[src/rtl/fetch_queue.sv]
// fetch_queue: instruction-fetch front end feeding the IF/ID register.
//   Owns the fetch PC, issues in-order word requests to instruction memory,
//   buffers returned {PC, instruction} pairs in a DEPTH-entry FIFO and presents
//   the head to decode. An EX-stage redirect clears the FIFO, reloads the PC
//   and marks every response still in flight for discard.
// Ports:
//   clk, reset                 clock, asynchronous active-low reset
//   imem_req/addr/gnt          request channel (addr = fetch PC, word aligned)
//   imem_rvalid/rdata          in-order response channel
//   StallD                     decode holds the head entry
//   PCSrcE/PCTargetE           redirect from EX
//   validF/InstrF/PCF/PCPlus4F head entry to decode (zero when not valid)
//   perf_stall_cnt/flush_cnt   performance counters
// Optional feature: define FETCH_QUEUE_PERF_EN to build the performance
// counters; otherwise both counter ports read 32'h0.
module fetch_queue #(
    parameter logic [31:0] RESET_PC = 32'h0000_0000,
    parameter int          DEPTH    = 4,
    parameter int          CW       = $clog2(DEPTH) + 1
) (
    input  logic        clk,
    input  logic        reset,
    output logic        imem_req,
    output logic [31:0] imem_addr,
    input  logic        imem_gnt,
    input  logic        imem_rvalid,
    input  logic [31:0] imem_rdata,
    input  logic        StallD,
    input  logic        PCSrcE,
    input  logic [31:0] PCTargetE,
    output logic        validF,
    output logic [31:0] InstrF,
    output logic [31:0] PCF,
    output logic [31:0] PCPlus4F,
    output logic [31:0] perf_stall_cnt,
    output logic [31:0] perf_flush_cnt
);
    localparam int AW = $clog2(DEPTH);

    logic [31:0]   fetch_pc;
    logic [CW-1:0] count, outstanding, drop_cnt;
    logic [AW-1:0] rd_ptr, wr_ptr;     // instruction FIFO
    logic [AW-1:0] pq_rd, pq_wr;       // PCs of granted, unanswered requests
    logic [31:0]   fifo_instr [DEPTH];
    logic [31:0]   fifo_pc    [DEPTH];
    logic [31:0]   pc_queue   [DEPTH];

    logic [CW:0] occupancy;
    logic        grant, push, pop;

    // count + outstanding never exceeds DEPTH, the extra bit only keeps the
    // sum from wrapping in the compare.
    assign occupancy = {1'b0, count} + {1'b0, outstanding};
    assign imem_req  = (occupancy < (CW+1)'(DEPTH)) && !PCSrcE;
    assign imem_addr = fetch_pc;
    assign grant     = imem_req && imem_gnt;
    assign push      = imem_rvalid && (drop_cnt == '0) && !PCSrcE;
    assign pop       = validF && !StallD;

    assign validF   = (count != '0);
    assign InstrF   = validF ? fifo_instr[rd_ptr]      : 32'h0;
    assign PCF      = validF ? fifo_pc[rd_ptr]         : 32'h0;
    assign PCPlus4F = validF ? fifo_pc[rd_ptr] + 32'd4 : 32'h0;

    // Storage arrays carry no reset; the pointers/counters qualify them.
    always_ff @(posedge clk) begin
        if (grant) pc_queue[pq_wr] <= fetch_pc;
        if (push) begin
            fifo_instr[wr_ptr] <= imem_rdata;
            fifo_pc[wr_ptr]    <= pc_queue[pq_rd];
        end
    end

    always_ff @(posedge clk or negedge reset) begin
        if (!reset) begin
            fetch_pc    <= RESET_PC;
            count       <= '0;
            outstanding <= '0;
            drop_cnt    <= '0;
            rd_ptr      <= '0;
            wr_ptr      <= '0;
            pq_rd       <= '0;
            pq_wr       <= '0;
        end else begin
            // The PC queue tracks the memory pipeline and is never flushed:
            // wrong-path responses still arrive and must pop it.
            outstanding <= outstanding + CW'(grant) - CW'(imem_rvalid);
            if (grant)       pq_wr <= pq_wr + 1'b1;
            if (imem_rvalid) pq_rd <= pq_rd + 1'b1;

            if (PCSrcE) begin
                fetch_pc <= PCTargetE & ~32'h3;
                count    <= '0;
                rd_ptr   <= '0;
                wr_ptr   <= '0;
                // Everything still in flight after this cycle is wrong-path.
                // drop_cnt is already a subset of outstanding, so the new
                // value is the post-cycle outstanding count (no grant can
                // coincide with a redirect).
                drop_cnt <= outstanding - CW'(imem_rvalid);
            end else begin
                if (grant) fetch_pc <= fetch_pc + 32'd4;
                if (imem_rvalid && drop_cnt != '0) drop_cnt <= drop_cnt - 1'b1;
                if (push) wr_ptr <= wr_ptr + 1'b1;
                if (pop)  rd_ptr <= rd_ptr + 1'b1;
                count <= count + CW'(push) - CW'(pop);
            end
        end
    end

`ifdef FETCH_QUEUE_PERF_EN
    always_ff @(posedge clk or negedge reset) begin
        if (!reset) begin
            perf_stall_cnt <= 32'h0;
            perf_flush_cnt <= 32'h0;
        end else begin
            if (validF && StallD) perf_stall_cnt <= perf_stall_cnt + 32'd1;
            if (PCSrcE)           perf_flush_cnt <= perf_flush_cnt + 32'd1;
        end
    end
`else
    assign perf_stall_cnt = 32'h0;
    assign perf_flush_cnt = 32'h0;
`endif

endmodule

[config.mk]
export PLATFORM = asap7
export DESIGN_NAME = fetch_queue
export DESIGN_NICKNAME = d
export VERILOG_FILES = /design/src/rtl/fetch_queue.sv
export SDC_FILE = /design/constraint.sdc
export NUM_CORES = 1
export LEC_CHECK = 0
export ABC_AREA = 0
export BUFFER_PORTS_ARGS = -buffer_cell BUFx2_ASAP7_75t_R
export CORE_MARGIN = 1
export CORE_UTILIZATION = 64
export CORNER = BC
export DETAILED_ROUTE_END_ITERATION = 10
export GPL_TIMING_DRIVEN = 0
export PLACE_DENSITY = 0.87
export SETUP_SLACK_MARGIN = 15.0
export SLEW_MARGIN = 20
export SYNTH_ARGS = -nofsm -noshare
export SYNTH_HDL_FRONTEND = slang
export SYNTH_SLANG_ARGS = --single-unit
[constraint.sdc]
# times in ps, capacitances in fF
create_clock -name clk -period 440 [get_ports clk]
set_input_delay 0 -clock clk [delete_from_list [all_inputs] [get_ports clk]]
set_output_delay 0 -clock clk [all_outputs]
set_load 1 [all_outputs]
* Yosys cells after proc, flatten, opt, wreduce, memory -nomap -nowiden
Memory sizes are Yosys's and may differ from the RTL's.
Cells that the tools add are included.
** Storage, ports and cells
- Input port bits :: 70
- Memories kept :: 3
- RAM bits :: 384
- Bits in registers :: 49
- Logic and storage cells :: 56
- Output and inout port bits :: 194
** Memories
- fifo_instr :: words 4, width 32, read ports 1, clocked after memory_dff 0, write ports 1, line 44 : logic [31:0] fifo_instr [DEPTH];
- fifo_pc :: words 4, width 32, read ports 1, clocked after memory_dff 0, write ports 1, line 45 : logic [31:0] fifo_pc [DEPTH];
- pc_queue :: words 4, width 32, read ports 1, clocked after memory_dff 0, write ports 1, line 46 : logic [31:0] pc_queue [DEPTH];
** Operators by class
- Add/subtract/negate cells :: 13
- Magnitude comparators :: 1
- Reduce and logical (&&, ||, !) cells :: 15
- Multiplexer cells :: 16
** Operators with widths (number)
- two-way mux 32 bit :: 5
- adder 32 x 3 -> 32 bit, second input constant :: 2
- two-way mux 3 bit :: 3
- subtractor 3 x 1 -> 3 bit :: 3
- adder 2 x 1 -> 2 bit, second input constant :: 4
- two-way mux 2 bit :: 4
- nonzero test 2 bit :: 4
- adder 3 x 1 -> 3 bit :: 2
- logical AND 1 bit :: 6
- nonzero test 3 bit :: 2
- adder 3 x 3 -> 4 bit :: 1
- less-than comparator 4 x 3 -> 1 bit, second input constant :: 1
- two-way mux 1 bit :: 4
- logical NOT 3 bit :: 1
- subtractor 3 x 1 -> 3 bit, second input constant :: 1
- logical NOT 1 bit :: 2

* Longest topological paths before layout
Gate-level depths: netlist (run 1).
- Word-level depth :: 6
- Depth in mapped cells :: 10
- Gate-level depth less buffers :: 9

* Worst setup path before layout (run 1)
Ideal clock, no wire load.
- Path kind :: register -> register
- Start point :: register outstanding[1]
- End point :: register outstanding[2]
- Cell stages (with the launch flop) :: 11
- Buffers on the path :: 1
- Required time :: 425.3 ps
- Setup time :: 14.7 ps
- Clock period less this slack :: 291.5 ps
- Data arrival time :: 276.8 ps
- Slack :: 148.5 ps
- Path through :: DFFASRHQNx1 AOI211x1 OR5x1 INVx1 AND2x2 BUFx2 XNOR2x2 NOR2x1 FAx1 XNOR2x2 XNOR2x2
** On the way
- Word-level cells in the longest chain between the ends :: 6
** RTL lines
- from (decl) :: line 41 : logic [CW-1:0] count, outstanding, drop_cnt;
- from (signal assigned) :: line 87 : outstanding <= outstanding + CW'(grant) - CW'(imem_rvalid);
- adder 3 x 3 -> 4 bit :: line 53 : assign occupancy = {1'b0, count} + {1'b0, outstanding};
- less-than comparator 4 x 3 -> 1 bit :: line 54 : assign imem_req = (occupancy < (CW+1)'(DEPTH)) && !PCSrcE;
- logical AND 1 bit :: line 54
- named net imem_req :: line 23 : output logic imem_req,
- logical AND 1 bit :: line 56 : assign grant = imem_req && imem_gnt;
- adder 3 x 1 -> 3 bit :: line 87
- subtractor 3 x 1 -> 3 bit :: line 87
The timed path passes the listed nets, and every way through them passes these cells.
A chain may end at the register's enable or synchronous reset.

* Final worst setup path (run 1)
- Start point :: register rd_ptr[1]
- End point :: output PCPlus4F[29]
** On the way
- Word-level cells in the longest chain between the ends :: 3
** RTL lines
- from (decl) :: line 42 : logic [AW-1:0] rd_ptr, wr_ptr;
- from (signal assigned) :: line 105 : if (pop) rd_ptr <= rd_ptr + 1'b1;
- memory read (4 x 32 bit)
- adder 32 x 3 -> 32 bit :: line 63 : assign PCPlus4F = validF ? fifo_pc[rd_ptr] + 32'd4 : 32'h0;
- two-way mux 32 bit :: line 63
- to (decl) :: line 34 : output logic [31:0] PCPlus4F,
No other way between the ends.

==> results, run 1 <==
- The horizontal die dimension is 24.1 um.
- TritonCTS built the clock tree.
- The via density per instance is ~7.6.
- The M3 wire length is 3860 um.
- The predominant post-synthesis flop cell is DFFHQNx1_ASAP7_75t_R.
- The floorplan die area is 581 sq um.
- The checks that failed: hold timing.
- The total setup buffers inserted after CTS is 0.
- By area, the combinational part of the netlist is dominated by compound AO/OA/AOI/OAI gates.
- The post-layout utilization of the core is 0.772.
- The leakage component of the power is 236 nW.
- The via count of the first global-routing pass was 22914.
- After routing, the total negative slack on setup checks comes to 0 ps.
- The final period demand of the worst path is 371 ps.
- For this configuration, the core starts out at a cell density of 0.649.
- In the synthesized netlist the async set-or-reset flop fraction comes to 0.113.
- The detailed-placement wirelength estimate is 5410 um.
- At the end of the flow, the number of nets in the layout was approximately 3200.
- 0 antenna diodes ended up in the layout.
- Across the whole layout, storage elements account for between 100 and 150 sq um.
- Timing would allow up to roughly 2.7 GHz.
- The routed length per placed instance is 2.39 um.
- For this run, the number of Yosys warnings is 1.
- The worst setup slack for register-to-register paths is 107 ps.
- The data arrival time of the critical path is about 370 ps.
- The number of detailed-route iterations in the first pass is 4.
- The floorplan die height is around 24 um.
- The number of max-slew violations in the final report is 0.
- The total detailed-routing wirelength is 7920 um.
- The min-delay analysis places its worst path in the category in2async.
- Of the total synthesized cell area, the portion taken by XOR and XNOR cells is 0.0144.
- For this block, wires on M2 add up to 2620 um.
- The startpoint identified for the worst register-to-register timing path is outstanding[1].
- The total number of placement rows is 81.
- In this run, synthesis produced a sequential element count of 415.
- The worst-case clock buffer depth is 3.
- The post-route non-filler standard cell count is 3313.
- Of the total synthesized cell area, the portion taken by AND, OR, NAND and NOR gates is 0.217.
- The latest clock arrival within the worst-skew pair is 74 ps.
- At the pin with the least slew margin, the transition time is 179 ps.
- In the final layout, the share of cells above drive strength 1 is 0.492.
- The flow ran to the end, but the final reports show violations.
- From synthesis to final layout, the design area changed by 19.0%.
- Clock-pin slew was measured on the worst setup and hold paths at 16 ps.
- Power spread over the standard cell area amounts to 20300 nW/um^2.
- Clock skew on the completed layout was measured at 9.77 ps.
- TritonCTS created 21 clock buffers.
- The number of max-capacitance violations reported is 0.
- In the final layout, the multi-input gates occupy 160 sq um.
- The timing endpoint of the critical path is PCPlus4F[29].
- Summed over all layers, the global routing overflow is 0.
- The critical path starts at rd_ptr[1].
- The total number of vias is 25280.
- The maximum fanout along the worst path is 10.
- Averaged over all synthesized cells, the footprint is 0.128 sq um.
- The largest net degree at the start of global routing is 48.
- In the synthesized netlist, the number of instances is 2443.
- The fraction of the mapped netlist area in compound gates is 0.277.
- The number of setup violations in the final report is 0.
- STA puts the critical path data required time at 440 ps.
- The number of clock sinks is 415.
- The part of the Yosys area used for sequential elements is 0.400.
- In the routed design, unresolved DRC markers number 0.
- Setup repair after global routing left no endpoint under its margin.
- CTS placed an instance of BUFx8_ASAP7_75t_R at the clock tree root.
- The kind of launch point of the worst setup path is a flip-flop.
- The post-synthesis instance area is 313 sq um.
- In this run, post-CTS hold repair placed 365 buffers.
- The capture point of the worst reg-to-reg path is outstanding[2].
- The core box area is 482 sq um.
- The number of cells in the design after placement is 2910.
- The number of I/O port buffers is 190.
- Of the total synthesized cell area, the portion taken by full adders, half adders and majority gates is 0.00130.
- The overall fraction of global-route tracks in use is 0.158.
- In this run the number of H-tree levels came out at 1.
- After detailed routing, the M4 layer carries 1120 um of wire.
- The largest voltage drop on the vdd net is 12.6 mV.
- The number of violations reported at the end of detailed-routing iteration 0 is 564.
- Of the available clock period, the critical path in the final layout requires 0.844.
- Counting the fill cells in the layout gives 2000.
- The remaining max-slew budget at the tightest pin is 0.439.
- Measured in cells, the most critical reg-to-reg path has a length of 10.
- After clock tree synthesis, the repair step resized 0 gates.
- The final hold violation count is 5.
- The worst-case hold slack is -5.76 ps.
- The routability-driven placement congestion ratio is 0.610.
- The capturing element type of the critical path is an output port.
- The number of primary I/O pins is 264.
- The first global-routing pass estimated 12100 um of wire.
- The number of nets still failing antenna checks after routing is 0.
- The netlist uses 44 different library cells.
- The critical path is of the reg2out type.
-- worst max-delay path, stage by stage, from the launching register on --
cell and delay, ps:
DFFASRHQNx1_ASAP7_75t_R 52, INVx1_ASAP7_75t_R 14, BUFx2_ASAP7_75t_R 30, BUFx2_ASAP7_75t_R 33, AOI211x1_ASAP7_75t_R 16, OA222x2_ASAP7_75t_R 32
AND4x1_ASAP7_75t_R 34, BUFx2_ASAP7_75t_R 33, AO31x2_ASAP7_75t_R 18, AND3x1_ASAP7_75t_R 19, BUFx2_ASAP7_75t_R 15
-- cell usage in the layout, fill, tap and decap left out, types with 47 or more instances in the layout --
cell type / instances
DFFHQNx1_ASAP7_75t_R: 368
BUFx2_ASAP7_75t_R: 812
OA21x2_ASAP7_75t_R: 283
OA211x2_ASAP7_75t_R: 124
AND2x2_ASAP7_75t_R: 155
DFFASRHQNx1_ASAP7_75t_R: 47
TIEHIx1_ASAP7_75t_R: 47
AO21x1_ASAP7_75t_R: 232
TIELOx1_ASAP7_75t_R: 70
NAND2x1_ASAP7_75t_R: 369
INVx1_ASAP7_75t_R: 207
NOR2x1_ASAP7_75t_R: 104
-- how the worst min path moves through the flow --
stage | startpoint | to | slack (ps)
global route | reset | imem_addr[30] | 0.2
floorplan | reset | count[0] | -17
finish | reset | imem_addr[30] | -6
detailed placement | PCTargetE[11] | imem_addr[11] | 14
CTS | PCSrcE | imem_addr[31] | 0.04
global placement | PCTargetE[11] | imem_addr[11] | 14
-- routing by layer --
| layer | part of all wire | vias to the layer above | track usage |
|---|---|---|---|
| M4 | 0.14 | 341 | 0.0370 |
| M2 | 0.33 | 13240 | 0.365 |
| M6 | 0 | 0 | 0 |
| M3 | 0.49 | 2375 | 0.329 |
| M7 | 0 | - | 0 |
| M1 | - | 9324 | - |
| M5 | 0.040 | 0 | 0.0399 |
-- metrics by stage --
step	setup WS, ps	power (W)	instance area (sq um)	hold WS [ps]
final	68.6	0.00755	372	-5.76
after global routing	57.9	0.00775	372	0.167
after CTS	72.6	0.00750	372	0.0414
after detailed placement	117	0.00638	336	14.5
after global placement	118	0.00632	336	14.1
after floorplan	149	0.00561	318	-16.9
-- logic make-up after synthesis --
family	count (synthesis)
flip-flops	415
adder cells (fa/ha/maj)	2
buffers and inverters	466
AO/OA/AOI/OAI	767
AND/OR/NAND/NOR	763
XOR/XNOR	28
other	2
-- registers in the layout, indices dropped and copies added, names as in the netlist --
name	count
rd_ptr	2
drop_cnt	3
outstanding	3
pq_rd	2
wr_ptr	2
pq_wr	2
count	3
fifo_instr	128
imem_addr	30
fifo_pc	120
pc_queue	120
-- cell usage after synthesis (13+ instances only) --
cell type / number / area [sq um]
AND2x2_ASAP7_75t_R: 155 / 13.6
AND3x1_ASAP7_75t_R: 31 / 2.71
AO211x2_ASAP7_75t_R: 40 / 9.33
AO21x1_ASAP7_75t_R: 232 / 20.3
AO32x1_ASAP7_75t_R: 13 / 1.52
AOI211x1_ASAP7_75t_R: 27 / 4.72
BUFx2_ASAP7_75t_R: 255 / 18.6
DFFASRHQNx1_ASAP7_75t_R: 47 / 17.8
DFFHQNx1_ASAP7_75t_R: 368 / 107
INVx1_ASAP7_75t_R: 207 / 9.05
NAND2x1_ASAP7_75t_R: 369 / 32.3
NOR2x1_ASAP7_75t_R: 104 / 9.10
OA211x2_ASAP7_75t_R: 124 / 14.5
OA21x2_ASAP7_75t_R: 283 / 28.9
OR2x2_ASAP7_75t_R: 42 / 3.67
OR3x1_ASAP7_75t_R: 23 / 2.01
XNOR2x2_ASAP7_75t_R: 25 / 4.01
-- layout make-up --
| cell class | count | area share |
|---|---|---|
| Sequential cell | 415 | 0.336 |
| Tie cell | 117 | 0.0138 |
| Timing Repair Buffer | 555 | 0.109 |
| Buffer | 259 | 0.0511 |
| Multi-Input combinational cell | 1560 | 0.429 |
| Clock buffer | 32 | 0.0223 |
| Inverter | 207 | 0.0243 |
| Tap cell | 162 | 0.0127 |
| Clock inverter | 6 | 0.00215 |
-- report_power, final --
part | internal [W] | switching [W] | total (W)
clock network | 0.000536 | 0.000508 | 0.00104
registers | 0.00228 | 0.000349 | 0.00263
logic | 0.00207 | 0.00181 | 0.00388
No activity file was read; power rests on OpenSTA's default activity.
==> inputs of run 2 (changes only) <==
- CORE_UTILIZATION: 64 -> 54
- PLACE_DENSITY: 0.87 -> 0.79
- clock period: 440 -> 330 ps (I/O delays scaled with it)
==> run 2 against run 1 <==
Against the previous run: highest routed layer unchanged; the flow finishes with violations (setup timing); register-to-register slack worse by 88 ps; wire length is 2.6% lower; non-clock buffer count is 20 higher; largest power group unchanged; final area is 1.5% higher; setup slack worse by 82 ps; combinational power is 38% higher.
==> results, run 2 (synthesized netlist as in run 1, its figures left out) <==
- The overall fraction of global-route tracks in use is 0.133 (-0.0254).
- The total detailed-routing wirelength came to 7710 um (-2.6%).
- The worst setup slack for register-to-register paths was 20 ps (-88 ps).
- The largest net degree at the start of global routing was 48 (unchanged).
- In the layout the commonest cells are BUFx2_ASAP7_75t_R (787), NAND2x1_ASAP7_75t_R (369), DFFHQNx1_ASAP7_75t_R (368).
- The total power per unit cell area was 27200 nW/um^2 (+34%).
- Leaving out fill and tap cells, the most frequent cell in the layout is BUFx2_ASAP7_75t_R.
- The remaining design rule violation count came to 0 (unchanged).
- The setup TNS was -73.4 ps (-73.4 ps).
- The number of I/O port buffers is 190 (unchanged).
- The measured slew at the worst slew-check pin is 180 ps (+0.643 ps).
- The biggest cell delay along the critical path is 51 ps (about the same).
- The leakage component of the power came to 244 nW (+3.2%).
- The total number of vias was 24776 (-2.0%).
- The antenna diode instance count is 0 (unchanged).
- The worst setup path category is reg2out.
- The final hold violation count is 0 (-5).
- The post-synthesis to final-layout area growth is 20.8%.
- The data arrival time of the critical path is 343 ps (-28 ps).
- The floorplan die area came to 680 sq um (+17%).
- The net count reported at finish came to 3229 (+0.65%).
- The routability-driven placement congestion ratio is 0.598 (-2.0%).
- The total design power was 0.0103 W (+36%).
- The number of nets still failing antenna checks after routing came to 0 (unchanged).
- Subtracting the final worst setup slack from the clock period gives 343 ps.
- The share of layout cells above drive strength 1 is 0.498 (+0.00636).
- The count of H-tree levels built during CTS was 1 (unchanged).
- The clock edge transition at the registers on the reported setup and hold paths is 19 ps (+3 ps).
- The worst clock skew on the final layout is 9.14 ps (-0.630 ps).
- Dividing the final minimum period by the clock period gives 1.04.
- The routed length per placed instance is 2.30 um (-3.6%).
- The floorplan die height came to 26.1 um (+8.1%).
- The register with the most flip-flops is fifo_instr.
- The first-pass GRT wire length is 11800 um (-2.1%).
- Walking the worst path, the cells encountered are BUFx3 > INVx2 > BUFx6f > BUFx4f > AO211x2 > AO22x1 > OR5x1 > OR3x1 > OA211x2 > BUFx2.
- The pre-CTS setup slack is 8.59 ps (-109 ps).
- In the final layout, the registers with the most flip-flops are fifo_instr (128), fifo_pc (120), pc_queue (120).
- Setup repair after global routing could not meet its margin everywhere.
- The capture point of the worst reg-to-reg path is outstanding[2].
- The worst-case hold slack came to 2.50 ps (+8.26 ps).
- The number of clock buffers inserted by TritonCTS was 22 (+4.8%).
- The checks that failed: setup timing.
- The via density per instance is 7.40 (-3.0%).
- The effective utilization at floorplan was 0.548 (-0.101).
- The latest clock arrival within the worst-skew pair is 73 ps (about the same).
- The maximum achievable frequency is 2.92 GHz.
- The run finished, with violations left.
- The worst setup path is launched from a flip-flop.
- The remaining max-slew budget at the tightest pin was 0.437 (-0.00201).
- The final worst slack came to -13.0 ps (-81.6 ps).
- The via count of the first global-routing pass came to 22890 (-0.10%).
- The number of violations reported at the end of detailed-routing iteration 0 is 433 (-23%).
- The horizontal die dimension came to 26.1 um (+8.1%).
- In this run the clock root is driven by a BUFx8_ASAP7_75t_R.
- The number of cells in the design after placement came to 2924 (+0.48%).
- The number of max-capacitance violations reported is 0 (unchanged).
- The detailed-placement wirelength estimate was 5500 um (+1.7%).
- The count of cells along the worst register-to-register path is 10 (unchanged).
- The largest voltage drop on the vdd net came to 7.72 mV (-39%).
- The core box area came to 571 sq um (+18%).
- The number of filler instances in the final layout is 2657 (+33%).
- In this run the critical register-to-register path is launched from count[1].
- The number of primary I/O pins is 264 (unchanged).
- The total number of placement rows was 88 (+8.6%).
- The required time at the worst-slack endpoint is 330 ps (-110 ps).
- The capturing element type of the critical path is an output port.
- The number of max-slew violations in the final report is 0 (unchanged).
- The number of flip-flops in the largest register was 128 (unchanged).
- The overflow left after global routing came to 0 (unchanged).
- The library cell contributing the largest single delay on the critical path is DFFASRHQNx1_ASAP7_75t_R.
- TritonCTS built the clock tree.
- The worst hold path class is in2async.
- The number of clock sinks is 415 (unchanged).
- The maximum fanout along the worst path is 10 (unchanged).
- The number of setup violations in the final report is 14 (+14).
- The worst-case clock buffer depth came to 3 (unchanged).
- The number of detailed-route iterations in the first pass is 4 (unchanged).
- The post-route non-filler standard cell count is 3349 (+1.1%).
[run 2: cell count changes in the layout (fill, tap and decap cells not counted), sizes merged]
| cell | previous run | this run |
|---|---|---|
| BUF | 846 | 869 |
| CKINVDC | 1 | 0 |
[run 2: metal layers]
metal | GRT usage | share of wire | vias up | wire length, um
M6 | 0 | 0 | 0 | 0
M3 | 0.276 | 0.49 | 1954 | 3750
M4 | 0.0242 | 0.12 | 256 | 925
M7 | 0 | 0 | - | 0
M2 | 0.315 | 0.36 | 13200 | 2770
M1 | - | - | 9366 | -
M5 | 0.0286 | 0.034 | 0 | 265
[run 2: stage by stage]
step / cell area, sq um / util
after floorplan: 318 / -
after global placement: 337 / 0.590
after detailed placement: 337 / 0.590
after CTS: 377 / 0.660
after global routing: 378 / 0.662
final: 378 / 0.662
[run 2: timing repair]
action,CTS,global route
hold buffers,368,0
pin swaps,12,7
endpoints found under the hold margin,219,0
resized for setup,73,24
endpoints found under the setup margin,57,58
setup buffers,12,3
gates cloned,2,0
[run 2: power breakdown]
| group | internal (W) | leakage (nW) | switching (W) | total [W] |
|---|---|---|---|---|
| clock | 0.000774 | 9.23 | 0.000678 | 0.00145 |
| sequential | 0.00304 | 58.9 | 0.000451 | 0.00349 |
| combinational | 0.00289 | 176 | 0.00246 | 0.00535 |
[run 2: layout make-up]
type	instances	area, sq um	area share
multi-input cells	1560	160	0.424
flip-flops and latches	415	125	0.331
repair buffers	575	42.4	0.112
plain buffers	259	21.3	0.0563
inverters	207	9.10	0.0241
clock buffers	35	9.03	0.0239
well taps	176	5.13	0.0136
tie cells	117	5.12	0.0135
clock inverters	5	0.467	0.00123
[run 2: worst max path at each step]
stage	startpoint	cells after the start	slack, ps	endpoint
final	rd_ptr[0]	10	-13	PCPlus4F[28]
after global routing	rd_ptr[0]	10	-19	PCPlus4F[28]
after CTS	rd_ptr[0]	9	-10	PCPlus4F[28]
after detailed placement	outstanding[1]	10	9	outstanding[2]
after global placement	outstanding[1]	10	11	outstanding[2]
after floorplan	outstanding[1]	10	39	outstanding[2]
[run 2: critical path: cells and delay by family (launching register included)]
| family | cells | cell delay, ps |
|---|---|---|
| flops | 1 | 51 |
| simple gates | 2 | 69 |
| buf+inv | 5 | 75 |
| compound gates | 3 | 70 |
==> inputs of run 3 (changes only) <==
- CTS_BUF_LIST: default -> BUFx16f_ASAP7_75t_R
- CTS_CLUSTER_DIAMETER: default -> 10
==> run 3 against run 2 <==
Against the previous run: the flow finishes with violations (hold timing, setup timing); critical path depth unchanged; combinational power about the same; flip-flop and latch count unchanged; register-to-register slack improved by 3 ps; sequential share of layout area about the same; critical path type unchanged; largest power group unchanged; highest routed layer unchanged.
==> results, run 3 (synthesized netlist as in run 1, its figures left out) <==
- The total number of placement rows is 88 (unchanged).
- Setup repair after global routing could not meet its margin everywhere.
- The clock share of power is 0.143 (+0.002).
- The share of layout cells above drive strength 1 is 0.493 (-0.00511).
- The cell internal power dissipation was 0.00671 W (about the same).
- The worst setup path is launched from a flip-flop.
- The number of primary I/O pins was 264 (unchanged).
- The overall fraction of global-route tracks in use is 0.131 (-0.00173).
- The flow ran to the end, but the final reports show violations.
- The total power per unit cell area is 27400 nW/um^2 (+0.72%).
- The latest clock arrival within the worst-skew pair is 63 ps (-10 ps).
- The buffer cell driving the clock tree root is BUFx16f_ASAP7_75t_R.
- The routed length per placed instance is 2.31 um (+0.12%).
- The remaining max-slew budget at the tightest pin is 0.453 (+0.0162).
- The data arrival time of the critical path was 334 ps (-9 ps).
- The final worst-path cycle share came to 1.01 (-0.0281).
- The combinational cell fraction of total power is 0.519 (about the same).
- The antenna diode instance count came to 0 (unchanged).
- The final worst slack was -3.68 ps (+9.28 ps).
- The number of clock sinks is 415 (unchanged).
- The core box area is 571 sq um (unchanged).
- The worst clock skew on the final layout was 8.10 ps (-1.04 ps).
- The timing endpoint of the critical path is PCPlus4F[28].
- The horizontal die dimension is 26.1 um (unchanged).
- The library cell contributing the largest single delay on the critical path is DFFASRHQNx1_ASAP7_75t_R.
- The number of I/O port buffers is 190 (unchanged).
- The maximum fanout along the worst path came to 7 (-3).
- Ranked by flip-flop count, first place goes to fifo_instr.
- The worst setup path is of the reg2out kind.
- The global routing M4 resource utilization is 0.0252 (+0.000970).
- The most critical setup path has its startpoint at rd_ptr[0].
- The count of H-tree levels built during CTS is 1 (unchanged).
- The detailed-placement wirelength estimate is 5500 um (unchanged).
- The pre-CTS setup slack is 8.59 ps (unchanged).
- The worst hold path class is in2async.
- The share of total power in sequential cells was 0.337 (-0.002).
- The worst-case clock buffer depth came to 3 (unchanged).
- In this run the critical register-to-register path is launched from count[1].
- Leaving out fill and tap cells, the most frequent cell in the layout is BUFx2_ASAP7_75t_R.
- The signal on the critical path passes through BUFx3 > INVx3 > BUFx12f > BUFx6f > AO211x2 > AO222x2 > OR4x2 > OR3x1 > OA211x2 > BUFx2.
- The routing usage on M2 is 0.312 (-0.00327).
- The final hold violation count is 2 (+2).
- In this run the most used layer during global routing was M2.
- The number of flip-flops in the largest register is 128 (unchanged).
- The largest net degree at the start of global routing came to 48 (unchanged).
- The floorplan die area is 680 sq um (unchanged).
- The remaining design rule violation count is 0 (unchanged).
- The M3 global-route usage is 0.273 (-0.00294).
- The post-layout utilization of the core is 0.661 (about the same).
- The biggest cell delay along the critical path was 52 ps (about the same).
- The number of filler instances in the final layout is 2653 (-0.15%).
- The total number of vias is 24435 (-1.4%).
- The number of max-slew violations in the final report was 0 (unchanged).
- The largest voltage drop on the vdd net is 7.71 mV (about the same).
- The overflow left after global routing was 0 (unchanged).
- The effective utilization at floorplan is 0.548 (unchanged).
- The routability-driven placement congestion ratio is 0.598 (unchanged).
- The leakage component of the power came to 244 nW (+0.23%).
- In this run the critical register-to-register path is captured at outstanding[2].
- The checks that failed: hold timing, setup timing.
- In the layout the commonest cells are BUFx2_ASAP7_75t_R (741), NAND2x1_ASAP7_75t_R (369), DFFHQNx1_ASAP7_75t_R (368).
- TritonCTS built the clock tree.
- The number of nets still failing antenna checks after routing came to 0 (unchanged).
- The count of cells along the worst register-to-register path is 10 (unchanged).
- The first-pass GRT wire length is 11600 um (-1.4%).
- The number of max-capacitance violations reported came to 0 (unchanged).
- The number of violations reported at the end of detailed-routing iteration 0 was 478 (+10%).
- The clock edge transition at the registers on the reported setup and hold paths is 13 ps (-6 ps).
- The via density per instance was 7.36 (-0.48%).
- The number of clock buffers inserted by TritonCTS came to 24 (+9.1%).
- The worst-case hold slack was -3.26 ps (-5.75 ps).
- The net count reported at finish was 3198 (-0.96%).
- The total detailed-routing wirelength is 7650 um (-0.78%).
- The number of setup violations in the final report is 2 (-12).
- The floorplan die height is 26.1 um (unchanged).
- STA classifies the critical path endpoint as an output port.
- The fraction of power spent switching nets is 0.353 (+0.00436).
- The switching component of the power is 0.00365 W (+1.9%).
- In the final layout, the registers with the most flip-flops are fifo_instr (128), fifo_pc (120), pc_queue (120).
- The measured slew at the worst slew-check pin is 175 ps (-5.18 ps).
- The final period demand of the worst path is 334 ps (-9.28 ps).
- The via count of the first global-routing pass was 22581 (-1.3%).
- The post-synthesis to final-layout area growth was 20.7% (about the same).
- The required time at the worst-slack endpoint is 330 ps (about the same).
- The worst setup slack for register-to-register paths is 23 ps (+3 ps).
- The number of detailed-route iterations in the first pass was 4 (unchanged).
- The maximum achievable frequency is 3.00 GHz (+2.8%).
[run 3: cell count changes in the layout (fill, tap and decap cells not counted), sizes merged]
cell / delta
BUF: -42
CKINVDC: +5
INV: +7
[run 3: final cells by class]
type | count | area [sq um] | share of cell area
Inverter | 207 | 9.11 | 0.0241
Buffer | 259 | 21.4 | 0.0567
Sequential cell | 415 | 125 | 0.331
Tie cell | 117 | 5.12 | 0.0136
Clock buffer | 26 | 8.34 | 0.0221
Clock inverter | 17 | 2.46 | 0.00652
Multi-Input combinational cell | 1560 | 161 | 0.425
Tap cell | 176 | 5.13 | 0.0136
Timing Repair Buffer | 542 | 40.4 | 0.107
[run 3: power by group through the flow]
| stage | sequential (W) | combinational [W] | clock (W) |
|---|---|---|---|
| global placement | 0.00354 | 0.00491 | 0 |
| global route | 0.00352 | 0.00559 | 0.00154 |
| CTS | 0.00349 | 0.00521 | 0.00149 |
| floorplan | 0.00350 | 0.00398 | 0 |
| finish | 0.00350 | 0.00538 | 0.00149 |
| detailed placement | 0.00355 | 0.00496 | 0 |
[run 3: per-stage QoR]
| stage | total power, W | TNS, ps | instance area [sq um] | instances |
|---|---|---|---|---|
| after floorplan | 0.00748 | 0 | 318 | 2558 |
| after global placement | 0.00846 | 0 | 337 | 2924 |
| after detailed placement | 0.00852 | 0 | 337 | 2924 |
| after CTS | 0.0102 | -20.1 | 374 | 3301 |
| after global routing | 0.0107 | -50.5 | 378 | 3319 |
| final | 0.0104 | -4.14 | 378 | 3319 |
[run 3: worst min-delay path by stage]
stage | end | slack (ps) | cells after the start
2_1_floorplan | count[0] | -17 | 0
3_3_place_gp | imem_addr[12] | 14 | 3
3_5_place_dp | imem_addr[12] | 14 | 3
4_1_cts | imem_addr[30] | 0.4 | 4
5_1_grt | imem_addr[29] | 0.2 | 4
6_report | imem_addr[30] | -3 | 4
[run 3: worst max-delay path: cells and delay by family (launching register included)]
family                 cells  cell delay, ps
flip-flops                 1              52
AO/OA/AOI/OAI              3              77
buffers and inverters      5              73
AND/OR/NAND/NOR            2              66
[run 3: repair_timing]
| item | 4_1_cts | 5_1_grt |
|---|---|---|
| resized for setup | 54 | 54 |
| endpoints found under the setup margin | 55 | 53 |
| hold buffers | 326 | 0 |
| endpoints found under the hold margin | 218 | 0 |
| setup buffers | 7 | 13 |
| pin swaps | 9 | 14 |
| gates cloned | 1 | 5 |
[run 3: layer usage]
metal / vias up / routed length (um)
M2: 13075 / 2810
M4: 247 / 872
M5: 0 / 243
M3: 1809 / 3730
M6: 0 / 0
M1: 9304 / -
M7: - / 0
